<file path="src/rtl/unsaved_cpu_div_cell.sv">
// Iterative radix-2 restoring divider (signed/unsigned) for the M-stage div/divu path.
// Latency: done pulses WIDTH+1 cycles after the accepting edge (1 cycle for divide-by-zero).
// Backpressure: start is honoured only in IDLE; starts while busy or in DONE are dropped.
module unsaved_cpu_div_cell #(
    parameter int WIDTH = 32,
    parameter int CNT_W = 6
) (
    input  logic             clk,
    input  logic             reset_n,
    input  logic [WIDTH-1:0] M_div_src1,
    input  logic [WIDTH-1:0] M_div_src2,
    input  logic             M_div_signed,
    input  logic             M_div_start,
    output logic             M_div_busy,
    output logic             M_div_done,
    output logic [WIDTH-1:0] M_div_quotient,
    output logic [WIDTH-1:0] M_div_remainder
);

    typedef enum logic [1:0] {
        S_IDLE  = 2'd0,
        S_CALC  = 2'd1,
        S_FIXUP = 2'd2,
        S_DONE  = 2'd3
    } state_t;

    state_t             state_q;
    logic               busy_q;
    logic               done_q;
    logic [WIDTH-1:0]   quot_out_q;
    logic [WIDTH-1:0]   rem_out_q;
    logic [CNT_W-1:0]   cnt_q;

    // Working registers: dvd_q starts as the dividend magnitude and fills up
    // with quotient bits from the right as the dividend bits shift out left.
    logic [WIDTH-1:0]   dvd_q;
    logic [WIDTH-1:0]   prem_q;
    logic [WIDTH-1:0]   dvs_q;
    logic [WIDTH-1:0]   src1_raw_q;
    logic               signed_q;
    logic               neg_quot_q;
    logic               neg_rem_q;
    logic               div_zero_q;

    // Datapath signals computed combinationally from the current state.
    logic [WIDTH:0]     rem_shift_d;
    logic [WIDTH:0]     trial_d;
    logic               qbit_d;
    logic [WIDTH-1:0]   mag1_d;
    logic [WIDTH-1:0]   mag2_d;
    logic [WIDTH-1:0]   quot_fix_d;
    logic [WIDTH-1:0]   rem_fix_d;

    // Trial subtraction, operand magnitudes and final sign correction.
    always_comb begin
        rem_shift_d = {prem_q, dvd_q[WIDTH-1]};
        trial_d     = rem_shift_d - {1'b0, dvs_q};
        qbit_d      = ~trial_d[WIDTH];

        // Magnitude of the most negative value stays 1000..0, which is the
        // correct unsigned magnitude, so no special case is needed.
        mag1_d = (M_div_signed && M_div_src1[WIDTH-1]) ? (~M_div_src1 + 1'b1) : M_div_src1;
        mag2_d = (M_div_signed && M_div_src2[WIDTH-1]) ? (~M_div_src2 + 1'b1) : M_div_src2;

        if (div_zero_q) begin
            quot_fix_d = '1;
            rem_fix_d  = src1_raw_q;
        end else begin
            quot_fix_d = (signed_q && neg_quot_q) ? (~dvd_q + 1'b1) : dvd_q;
            rem_fix_d  = (signed_q && neg_rem_q)  ? (~prem_q + 1'b1) : prem_q;
        end
    end

    // Control FSM with registered handshake and result outputs.
    always_ff @(posedge clk or negedge reset_n) begin
        if (!reset_n) begin
            state_q    <= S_IDLE;
            busy_q     <= 1'b0;
            done_q     <= 1'b0;
            quot_out_q <= '0;
            rem_out_q  <= '0;
            cnt_q      <= '0;
            dvd_q      <= '0;
            prem_q     <= '0;
            dvs_q      <= '0;
            src1_raw_q <= '0;
            signed_q   <= 1'b0;
            neg_quot_q <= 1'b0;
            neg_rem_q  <= 1'b0;
            div_zero_q <= 1'b0;
        end else begin
            case (state_q)
                S_IDLE: begin
                    if (M_div_start) begin
                        busy_q     <= 1'b1;
                        src1_raw_q <= M_div_src1;
                        signed_q   <= M_div_signed;
                        neg_quot_q <= M_div_src1[WIDTH-1] ^ M_div_src2[WIDTH-1];
                        neg_rem_q  <= M_div_src1[WIDTH-1];
                        dvd_q      <= mag1_d;
                        dvs_q      <= mag2_d;
                        prem_q     <= '0;
                        cnt_q      <= '0;
                        if (M_div_src2 == '0) begin
                            div_zero_q <= 1'b1;
                            state_q    <= S_FIXUP;
                        end else begin
                            div_zero_q <= 1'b0;
                            state_q    <= S_CALC;
                        end
                    end
                end
                S_CALC: begin
                    if (qbit_d) begin
                        prem_q <= trial_d[WIDTH-1:0];
                    end else begin
                        prem_q <= rem_shift_d[WIDTH-1:0];
                    end
                    dvd_q <= {dvd_q[WIDTH-2:0], qbit_d};
                    cnt_q <= cnt_q + 1'b1;
                    if (cnt_q == CNT_W'(WIDTH - 1)) begin
                        state_q <= S_FIXUP;
                    end
                end
                S_FIXUP: begin
                    quot_out_q <= quot_fix_d;
                    rem_out_q  <= rem_fix_d;
                    done_q     <= 1'b1;
                    state_q    <= S_DONE;
                end
                S_DONE: begin
                    done_q  <= 1'b0;
                    busy_q  <= 1'b0;
                    state_q <= S_IDLE;
                end
                default: begin
                    state_q <= S_IDLE;
                end
            endcase
        end
    end

    assign M_div_busy      = busy_q;
    assign M_div_done      = done_q;
    assign M_div_quotient  = quot_out_q;
    assign M_div_remainder = rem_out_q;

endmodule

</file>
<file path="config.mk">
export PLATFORM = asap7
export DESIGN_NAME = unsaved_cpu_div_cell
export DESIGN_NICKNAME = d
export VERILOG_FILES = /design/src/rtl/unsaved_cpu_div_cell.sv
export SDC_FILE = /design/constraint.sdc
export NUM_CORES = 1
export LEC_CHECK = 0
export ABC_AREA = 0
export BUFFER_PORTS_ARGS = -buffer_cell BUFx4_ASAP7_75t_R
export CORE_ASPECT_RATIO = 2
export CORE_MARGIN = 1.5
export CORE_UTILIZATION = 45
export CORNER = TC
export CTS_CLUSTER_SIZE = 25
export DETAILED_ROUTE_END_ITERATION = 8
export PLACE_DENSITY = 0.68
export SLEW_MARGIN = 30
export SYNTH_ARGS = -nofsm -noshare
export SYNTH_HDL_FRONTEND = slang
export SYNTH_SLANG_ARGS = --single-unit
</file>
<file path="constraint.sdc">
# times in ps, capacitances in fF
create_clock -name clk -period 880 [get_ports clk]
set_input_delay 88 -clock clk [delete_from_list [all_inputs] [get_ports clk]]
set_output_delay 88 -clock clk [all_outputs]
set_load 2 [all_outputs]
</file>
# ---- Word level (Yosys, flattened, before mapping)
# Index checks and enable logic that the tools add are counted.
dict set report totals {
  ff_bits 206
  in_bits 68
  elab_cells 66
}
dict set report op_classes {
  reduce_logical 13
  n_addsub 6
  bitwise 6
  n_eq_ne 6
  n_mux 21
}
# op count
set op_table {}
lappend op_table {{$mux W32} 9}
lappend op_table {{$add A32 B1 Y32 const B} 4}
lappend op_table {{$not A32 Y32} 4}
lappend op_table {{$pmux W32 S2} 2}
lappend op_table {{$sub A33 B32 Y33} 1}
lappend op_table {{$logic_not A32 Y1} 1}
lappend op_table {{$pmux W6 S2} 1}
lappend op_table {{$pmux W2 S4} 1}
lappend op_table {{$reduce_and A2 Y1} 4}
lappend op_table {{$add A6 B1 Y6 const B} 1}
lappend op_table {{$eq A6 B5 Y1 const B} 1}
lappend op_table {{$mux W2} 3}
lappend op_table {{$mux W6} 1}
lappend op_table {{$reduce_bool A2 Y1} 3}
lappend op_table {{$eq A2 B2 Y1 const B} 2}
lappend op_table {{$logic_and A1 B1 Y1} 4}
lappend op_table {{$ne A2 B2 Y1 const B} 2}
lappend op_table {{$pmux W1 S2} 2}
lappend op_table {{$eq A2 B1 Y1 const B} 1}
lappend op_table {{$logic_not A2 Y1} 1}
lappend op_table {{$mux W1} 2}
lappend op_table {{$not A1 Y1} 1}
lappend op_table {{$xor A1 B1 Y1} 1}

# ---- Logic depth before layout (Yosys ltp)
# Gate-level depths: netlist (run 1).
dict set report logic_depth {
  depth_word 5
  ltp_mapped 14
}

# ---- Worst setup path before layout (run 1)
# No wires, ideal clock.
dict set report synth_timing {
  path_kind {input-to-reg}
  startpoint {input M_div_src2[4]}
  endpoint {register dvs_q[29]}
  slack_ps 337.6
  cell_stages 11
  required_time_ps 861.2
  t_arrival_ps 523.5
  setup_ps 18.8
  path_cell_list {OR5x1 -> OR4x1 -> OR3x1 -> OR4x1 -> OR3x1 -> BUFx3 -> OR3x1 -> OR5x1 -> OA21x2 -> XOR2x2 -> OA21x2}
}
dict set report synth_between {
  elab_chain_cells 3
}
# element line
set synth_lines {}
lappend synth_lines {{from (decl)} 11} ;# input logic [WIDTH-1:0] M_div_src2,
lappend synth_lines {{$not A32 Y32} 63} ;# mag2_d = (M_div_signed && M_div_src2[WIDTH-1]) ? (~M_div_src2 + 1'b1) : M_div_src2;
lappend synth_lines {{$add A32 B1 Y32} 63}
lappend synth_lines {{$mux W32} 63}
lappend synth_lines {{to (signal assigned)} 101} ;# dvs_q <= mag2_d;
lappend synth_lines {{to (decl)} 38} ;# logic [WIDTH-1:0] dvs_q;
# No other way between the ends.
# A chain may end at the register's enable or synchronous reset.

# ---- Worst setup path after layout (run 1)
dict set report layout_timing {
  startpoint {register prem_q[0]}
  endpoint {register prem_q[30]}
}
dict set report layout_between {
  elab_chain_cells 3
}
# element line
set layout_lines {}
lappend layout_lines {{from (decl)} 37} ;# logic [WIDTH-1:0] prem_q;
lappend layout_lines {{from (signal assigned)} 115} ;# prem_q <= trial_d[WIDTH-1:0];
lappend layout_lines {{from (signal assigned)} 117} ;# prem_q <= rem_shift_d[WIDTH-1:0];
lappend layout_lines {{$sub A33 B32 Y33} 57} ;# trial_d = rem_shift_d - {1'b0, dvs_q};
lappend layout_lines {{$mux W32} 114} ;# if (qbit_d) begin
lappend layout_lines {{$pmux W32 S2} 92} ;# case (state_q)
# No other way between the ends.

==> qor.csv, run 1 <==
metric,value,unit
status,completed,
clock_latency,83,ps
core,475,µm²
clk_path_buf_depth,3,
track_usage,9.11,%
die_y,33.9,µm
hpwl,3850,µm
rsz0062_at_grt,no,
place_inst,2053,
fp-row-count,114,
antenna_left,0,
r2r_cells,11,
max_freq,1780,MHz
syn_area,215,µm²
period_minus_slack,562,ps
ys.flop_type,DFFASRHQNx1,
report.final.slew_viol_count,0,
p_per_area,7860,nW/µm²
critPathMaxStageDelay,78,ps
drtIter0Drc,321,
setup_viol,0,
synthTopCellsByArea,"DFFASRHQNx1 36%, XNOR2x2 12%, AO21x1 7.1%",
cts_root_buffer,BUFx8,
r2r-start,prem_q[0],
place.gp.congestion,0.652,
wl,4850,µm
synth_top_area_share,36.1,%
drc,0,
end_kind,flip-flop,
grt_max_degree,103,
fillerInstances,2487,
regToRegSetupSlack,318,ps
cts_buffers,12,
drv_cap,0,
clock-sinks,205,
wl_m4,333,µm
grt_pass1_wl,7480,µm
final_layout_size_suffix_gt1_share,36.5,%
path_class,flip-flop to flip-flop,
synthCells,1563,
required,939,ps
min_period_over_period,63.9,%
wl_m2,1580,µm
crit_path_start_kind,flip-flop,
min_path_type,primary input to asynchronous set/reset pin,
area.sequential,77.7,µm²
antenna_cells,0,
arrival,621,ps
wl_m3,2770,µm
worstPathMaxFanout,18,
slew_headroom,40.9,%
ys_types,36,
hold_viol_final,0,
synth_seq_area_share,36.1,%
wl_per_cell,2.33,µm
ios,134,
die_area,626,µm²
async_flop_share,100,%
max-vdd-ir-drop,0.00324,V
start_util,45.3,%
avgSynthCellArea,0.138,µm²
first_global_vias,14200,
io_buffers,133,
vias,15200,
avgViaCountPerCell,7.30,
multi_input_area,124,µm²
htreeDepth,1,
layout.cells.non_filler,2079,
timing.rr.end,prem_q[30],
path_cells,INVx1 -> FAx1 -> MAJx2 -> OA211x2 -> OR3x1 -> AO21x1 -> AO21x1 -> AO21x1 -> NAND2x1 -> AND2x2 -> AO21x1,
syn2layout_area_growth,14.3,%
final_nets,1915,
grt_remaining_overflow,0,
synth_warnings,1,
dr.pass1.iters,4,
cts_tree,built,
yosysTopAreaCell,DFFASRHQNx1,
path_clk_slew,18,ps
p_total,1.93,mW
cpMostUsedCell,AO21x1,
fin_tns_setup,0,ps
tightest_slew,189,ps
slowest_stage,DFFASRHQNx1,
synth_seq_cells,205,
die_w,18.5,µm
leakage,179,nW
finClkSkew,9.53,ps
==> layer usage <==
| layer | global-route usage (%) | vias to the layer above |
|---|---|---|
| M1 | - | 5743 |
| M2 | 17.9 | 8649 |
| M3 | 22.0 | 679 |
| M4 | 1.29 | 105 |
| M5 | 2.42 | 2 |
| M6 | 0 | 0 |
| M7 | 0 | - |
==> worst max-delay path: cells and delay by family, from the launching register on <==
| family | cells | cell delay, ps |
|---|---|---|
| buffers and inverters | 1 | 42 |
| adder cells (fa/ha/maj) | 2 | 76 |
| AND/OR/NAND/NOR | 3 | 156 |
| AO/OA/AOI/OAI | 5 | 185 |
| flip-flops | 1 | 78 |
==> cells in the mapped netlist, types with 2 or more instances <==
library cell,instances
DFFASRHQNx1,205
AO21x1,174
XNOR2x2,167
INVx1,157
OA21x2,100
AND2x2,91
BUFx2,88
AND3x1,65
NAND2x1,63
NOR2x1,57
OR2x2,49
OR3x1,45
OAI21x1,36
OA211x2,35
AO32x1,33
AOI22x1,31
AOI21x1,29
XOR2x2,25
AO221x1,18
MAJx2,17
OA222x2,14
OR4x1,13
AND4x1,12
AND5x1,7
AO22x1,6
OR5x1,5
NAND3x1,4
AOI211x1,3
AOI221x1,3
OA22x2,3
AO211x2,2
OAI22x1,2
==> area by class of cell <==
| cell class | count | share of cell area, % |
|---|---|---|
| multi-input cells | 1111 | 50.4 |
| inverters | 157 | 2.79 |
| clock buffers | 17 | 1.76 |
| tie cells | 205 | 3.65 |
| clock inverters | 2 | 0.0652 |
| repair buffers | 154 | 7.00 |
| well taps | 228 | 2.70 |
| flip-flops and latches | 205 | 31.6 |
==> how the worst max path moves through the flow <==
stage,to,startpoint
floorplan,dvs_q[29],M_div_src2[4]
global placement,dvs_q[29],M_div_src2[3]
global route,prem_q[30],prem_q[0]
detailed placement,dvs_q[29],M_div_src2[3]
finish,prem_q[30],prem_q[0]
CTS,prem_q[30],prem_q[0]
==> per-stage QoR <==
| step | util (%) | hold slack (ps) | worst slack (ps) | cell area, µm² |
|---|---|---|---|---|
| 6_report | 51.7 | 18.0 | 318 | 246 |
| 5_1_grt | 51.7 | 14.2 | 301 | 246 |
| 4_1_cts | 51.4 | 34.5 | 315 | 244 |
| 3_5_place_dp | 50.5 | 57.2 | 275 | 240 |
| 3_3_place_gp | 50.2 | 56.8 | 280 | 239 |
| 2_1_floorplan | - | 54.8 | 338 | 224 |
==> power by group <==
part	switching [mW]	total (mW)	internal, mW
registers	0.153	0.601	0.448
clock network	0.0950	0.198	0.103
logic	0.517	1.13	0.615
==> timing repair <==
item,in CTS,in global routing
setup buffers,0,0
hold buffers,0,1
endpoints found under the hold margin,0,13
resized for setup,0,0
==> cells in the final DEF (no fill, tap or decap), types with 25 or more instances in the layout <==
cell	n
DFFASRHQNx1	205
TIEHIx1	205
AO21x1	174
XNOR2x2	167
INVx1	157
BUFx4	132
OA21x2	100
AND2x2	91
AND3x1	65
NAND2x1	63
NOR2x1	57
OR2x2	49
OR3x1	45
OAI21x1	36
OA211x2	35
AO32x1	33
AOI22x1	31
AOI21x1	29
XOR2x2	25
==> registers in the layout (all words and copies together) (netlist names) <==
signal           flops
div_zero_q           1
M_div_quotient      32
M_div_done           1
M_div_busy           1
prem_q              32
dvs_q               32
M_div_remainder     32
dvd_q               32
neg_quot_q           1
signed_q             1
src1_raw_q          32
state_q              2
cnt_q                6
==> cells by family (layout without fill, tap and decap cells) <==
family          count (synthesis)  after routing  synth area share (%)
compound gates                489            489                  24.9
xor+xnor                      192            192                  14.3
fa+ha+maj                      18             18                  1.13
buf+inv                       246            330                  6.21
flops                         205            205                  36.1
other cells                     1            205                0.0203
simple gates                  412            412                  17.3
Power figures use the tool's default switching activity.
==> run 2, diff against run 1 <==
==> constraint.sdc (replaced) <==
# times in ps, capacitances in fF
create_clock -name clk -period 540 [get_ports clk]
set_input_delay 54 -clock clk [delete_from_list [all_inputs] [get_ports clk]]
set_output_delay 54 -clock clk [all_outputs]
set_load 2 [all_outputs]
==> run 2 against run 1 <==
Sequential power up 61%; sequential share of layout area down 0.086 points; setup slack worse by 280 ps; worst hold slack worse by 13 ps; first-iteration DRC count up 8.1%; wire length down 2.0%; count of clock-buffer cells in the layout up 1; core utilization up 0.14 points; clock power up 64%; critical path type unchanged.
==> qor.csv, run 2 (same netlist as run 1, synthesis figures left out) <==
metric,value,unit,change
avgViaCountPerCell,7.23,,-1.0%
max_freq,1990,MHz,+12%
hold_viol_final,0,,unchanged
wl_m2,1540,µm,-2.6%
cts_tree,built,,
p_per_area,12800,nW/µm²,+63%
die_y,33.9,µm,unchanged
hold-path-cell-count,2,,
min_to,src1_raw_q[13],,
first_global_vias,14000,,-1.4%
wl,4760,µm,-2.0%
min_path_type,primary input to flip-flop,,
status,completed,,
antenna_cells,0,,unchanged
ios,134,,unchanged
path_cells,INVx1 -> FAx1 -> MAJx2 -> OA211x2 -> OR3x1 -> AO21x1 -> AO21x1 -> AO21x1 -> BUFx3 -> AO21x1 -> XNOR2x2 -> AO32x1,,
leakage,180,nW,+0.59%
syn2layout_area_growth,14.6,%,
grt_pass1_wl,7370,µm,-1.5%
final_nets,1930,,+0.78%
min_period_over_period,93.2,%,+29 points
clk_path_buf_depth,3,,unchanged
report.final.slew_viol_count,0,,unchanged
vias,15100,,-0.26%
fp-row-count,114,,unchanged
wl_m4,341,µm,+2.4%
cts_buffers,12,,unchanged
critPathMaxStageDelay,79,ps,about the same
drv_cap,0,,unchanged
r2r_cells,12,,+1
wl_per_cell,2.27,µm,-2.7%
die_w,18.5,µm,unchanged
arrival,561,ps,-60 ps
final_cell_mix,"205 x DFFASRHQNx1, 205 x TIEHIx1, 174 x AO21x1, 167 x XNOR2x2, 157 x INVx1",,
preCtsSetupSlack,7.80,ps,-267 ps
end_kind,flip-flop,,
regToRegSetupSlack,37,ps,-281 ps
wl_m3,2750,µm,-0.69%
htreeDepth,1,,unchanged
grt_remaining_overflow,0,,unchanged
clock-sinks,205,,unchanged
antenna_left,0,,unchanged
required,598,ps,-341 ps
drtIter0Drc,347,,+8.1%
hold_ws,4.73,ps,-13.3 ps
slew_headroom,37.3,%,-3.6 points
path_class,flip-flop to flip-flop,,
cts_root_buffer,BUFx8,,
die_area,626,µm²,unchanged
hold_start,M_div_src1[13],,
crit_path_start_kind,flip-flop,,
period_minus_slack,503,ps,-58.9 ps
fin_ws,36.8,ps,-281 ps
timing.rr.end,prem_q[9],,
clock_latency,80,ps,-2 ps
fin_tns_setup,0,ps,unchanged
slowest_stage,DFFASRHQNx1,,
dr.pass1.iters,6,,+2
cpMostUsedCell,AO21x1,,
worstPathMaxFanout,14,,-4
hpwl,3770,µm,-2.1%
final_util,51.9,%,+0.14 points
finClkSkew,6.74,ps,-2.79 ps
place.gp.congestion,0.575,,-12%
final_layout_size_suffix_gt1_share,37.1,%,+0.54 points
path_clk_slew,18,ps,about the same
start_util,45.3,%,unchanged
rsz0062_at_grt,no,,
io_buffers,133,,unchanged
setup_viol,0,,unchanged
r2r-start,prem_q[0],,
drc,0,,unchanged
track_usage,8.94,%,-0.16 points
grt_max_degree,107,,+3.9%
tightest_slew,201,ps,+11.5 ps
core,475,µm²,unchanged
max-vdd-ir-drop,0.00667,V,+110%
ctsResizeCount,0,,unchanged
p_total,3.15,mW,+63%
## run 2: changes by cell type in the layout (fill, tap and decap cells not counted)
cell	previous run	this run
BUFx3	9	21
BUFx2	2	8
BUFx8	6	3
BUFx10	0	2
BUFx24	4	2
BUFx6f	7	8
INVx3	1	0
INVx5	0	1
## run 2: per-layer routing
| layer | track usage [%] | part of all wire (%) | up-vias |
|---|---|---|---|
| M1 | - | - | 5774 |
| M2 | 17.4 | 32 | 8552 |
| M3 | 21.8 | 58 | 722 |
| M4 | 1.44 | 7.2 | 88 |
| M5 | 1.92 | 2.7 | 2 |
| M6 | 0 | 0 | 0 |
| M7 | 0 | 0 | - |
## run 2: how the worst max path moves through the flow
stage	start	slack (ps)	endpoint	cells after the start
4_1_cts	prem_q[0]	40	prem_q[9]	12
2_1_floorplan	M_div_src2[4]	32	dvs_q[29]	11
6_report	prem_q[0]	37	prem_q[9]	12
3_5_place_dp	M_div_src2[3]	8	dvs_q[29]	11
5_1_grt	prem_q[0]	22	prem_q[10]	12
3_3_place_gp	M_div_src2[3]	11	dvs_q[29]	11
## run 2: what timing repair did
action / 4_1_cts / 5_1_grt
hold endpoints to repair: 13 / 4
setup buffers: 0 / 0
hold buffers: 2 / 3
## run 2: critical path: cells and delay by family, from the launching register on
family | cells | cell delay [ps]
AOI/OAI and AO/OA | 6 | 184
xor gates and xnor gates | 1 | 29
adders and majority gates | 2 | 74
buffers and inverters | 2 | 75
DFF | 1 | 79
and+or+nand+nor | 1 | 35
## run 2: final cells by class
class	instances	area, µm²
fill	2533	229
multi-input combinational	1111	124
sequential	205	77.7
timing repair buffer	169	17.8
tie	205	8.97
inverter	157	6.87
tap	228	6.65
clock buffer	18	4.36
clock inverter	2	0.190
## run 2: through the flow
stage,area [µm²],std cells
after CTS,245,2088
after global placement,240,2066
final,247,2095
after global routing,247,2095
after floorplan,224,1767
after detailed placement,240,2066
## run 2: report_power, final
group	switching, mW	internal (mW)
Sequential	0.235	0.731
Clock	0.155	0.169
Combinational	0.851	1.01
==> run 3, diff against run 2 <==
--- a/config.mk
+++ b/config.mk
@@ -9,11 +9,12 @@
 export BUFFER_PORTS_ARGS = -buffer_cell BUFx4_ASAP7_75t_R
 export CORE_ASPECT_RATIO = 2
 export CORE_MARGIN = 1.5
-export CORE_UTILIZATION = 45
+export CORE_UTILIZATION = 25
 export CORNER = TC
-export CTS_CLUSTER_SIZE = 25
+export CTS_CLUSTER_SIZE = 40
 export DETAILED_ROUTE_END_ITERATION = 8
-export PLACE_DENSITY = 0.68
+export HOLD_SLACK_MARGIN = 5.0
+export PLACE_DENSITY = 0.45
 export SLEW_MARGIN = 30
 export SYNTH_ARGS = -nofsm -noshare
 export SYNTH_HDL_FRONTEND = slang
==> run 3 against run 2 <==
Count of clock-buffer cells in the layout decreased by 1; global-route usage decreased by 2.6 points; via count increased by 2.6%; non-clock buffer count increased by 38; setup slack improved by 8.1 ps; wire length increased by 20%; sequential share of layout area decreased by 0.69 points.
==> qor.csv, run 3 (same netlist as run 1, synthesis figures left out) <==
metric,value,unit,change
status,completed,,
rsz0062_at_grt,no,,
ios,134,,unchanged
wl_per_cell,2.58,µm,+14%
required,618,ps,+19 ps
min_period_over_period,91.7,%,-1.5 points
path_clk_slew,20,ps,about the same
dr.pass1.iters,4,,-2
drc,0,,unchanged
place.gp.congestion,0.548,,-4.6%
ctsResizeCount,0,,unchanged
clk_path_buf_depth,3,,unchanged
end_kind,flip-flop,,
hpwl,4500,µm,+20%
period_minus_slack,495,ps,-8.07 ps
fillerInstances,4046,,+60%
cts_buffers,13,,+1
drtIter0Drc,260,,-25%
r2r_cells,10,,-2
max_freq,2020,MHz,+1.6%
leakage,183,nW,+1.8%
min_path_type,primary input to asynchronous set/reset pin,,
hold_viol_final,0,,unchanged
drv_cap,0,,unchanged
critPathMaxStageDelay,85,ps,+6 ps
antenna_cells,0,,unchanged
path_cells,AND5x1 -> AND5x1 -> AND5x1 -> AND3x1 -> AND3x1 -> AO21x1 -> OA21x2 -> XNOR2x2 -> OA211x2 -> AO21x1,,
final_nets,1969,,+2.0%
start_util,25.2,%,-20 points
die_y,44.5,µm,+31%
setup_viol,0,,unchanged
worstPathMaxFanout,6,,-8
avgViaCountPerCell,7.02,,-2.8%
fin_tns_setup,0,ps,unchanged
grt_max_degree,120,,+12%
finClkSkew,9.86,ps,+3.11 ps
fp-row-count,153,,+34%
htreeDepth,1,,unchanged
crit_path_start_kind,flip-flop,,
final_util,29.5,%,-22 points
vias,15500,,+2.6%
grt_pass1_wl,8530,µm,+16%
slowest_stage,DFFASRHQNx1,,
antenna_left,0,,unchanged
core,854,µm²,+80%
io_buffers,133,,unchanged
clock_latency,86,ps,+5 ps
report.final.slew_viol_count,0,,unchanged
cts_tree,built,,
cts_root_buffer,BUFx8,,
p_per_area,12700,nW/µm²,-0.62%
clock-sinks,205,,unchanged
syn2layout_area_growth,17.2,%,
track_usage,6.36,%,-2.6 points
die_w,23.7,µm,+29%
grt_remaining_overflow,0,,unchanged
path_class,flip-flop to flip-flop,,
final_cell_mix,"205 x DFFASRHQNx1, 205 x TIEHIx1, 174 x AO21x1, 167 x XNOR2x2, 157 x INVx1",,
tightest_slew,189,ps,-11.4 ps
arrival,573,ps,+11 ps
final_layout_size_suffix_gt1_share,38.4,%,+1.3 points
slew_headroom,40.9,%,+3.6 points
first_global_vias,14500,,+3.9%
max-vdd-ir-drop,0.00549,V,-18%
die_area,1060,µm²,+69%
cpMostUsedCell,AND5x1,,
wl,5710,µm,+20%
==> run 3: area by class of cell <==
type,count,area [µm²],area share [%]
Sequential cell,205,77.7,30.8
Timing Repair Buffer,207,20.8,8.24
Inverter,157,6.87,2.72
Tie cell,205,8.97,3.56
Clock inverter,4,0.612,0.243
Clock buffer,17,4.26,1.69
Tap cell,306,8.92,3.54
Multi-Input combinational cell,1111,124,49.2
==> run 3: through the flow <==
step | cell area, µm² | power [mW] | instances | setup slack, ps | hold slack (ps)
2_1_floorplan | 224 | 2.51 | 1767 | 31.6 | 32.8
3_3_place_gp | 243 | 2.86 | 2149 | 10.9 | 53.3
3_5_place_dp | 244 | 2.88 | 2153 | 9.65 | 53.5
4_1_cts | 251 | 3.23 | 2210 | 38.8 | 8.85
5_1_grt | 252 | 3.33 | 2212 | 30.0 | 9.20
6_report | 252 | 3.20 | 2212 | 44.9 | 14.8
==> run 3: path summary, 6_finish.rpt <==
kind | startpoint | endpoint | slack (ps)
worst min register to register | M_div_quotient[18] | M_div_quotient[18] | 56
min in group clk | M_div_src2[4] | dvs_q[4] | 15
worst max register to register | prem_q[4] | M_div_remainder[27] | 45
worst max-delay path | prem_q[4] | M_div_remainder[27] | 45
worst min-delay path | reset_n | dvs_q[5] | 15
max in group asynchronous | reset_n | dvd_q[26] | 403
==> run 3: report_power, final <==
part	switching, mW	internal (mW)	total, mW
clock	0.167	0.168	0.336
sequential	0.235	0.730	0.966
combinational	0.880	1.02	1.90
==> run 3: critical path, delay by kind of cell, from the launching register on <==
| family | cells | cell delay (ps) |
|---|---|---|
| AOI/OAI and AO/OA | 4 | 128 |
| xor gates and xnor gates | 1 | 35 |
| DFF | 1 | 85 |
| and+or+nand+nor | 5 | 235 |
==> run 3: per-layer routing <==
layer | wire length (µm) | part of all wire (%) | track usage, % | vias up
M1 | - | - | - | 5852
M2 | 2060 | 36 | 13.0 | 9037
M3 | 3250 | 57 | 15.3 | 578
M4 | 299 | 5.2 | 1.01 | 58
M5 | 98 | 1.7 | 1.03 | 4
M6 | 0 | 0 | 0 | 0
M7 | 0 | 0 | 0 | -
==> run 3: timing repair <==
action	4_1_cts	5_1_grt
endpoints found under the hold margin	49	0
setup buffers	0	0
hold buffers	36	0
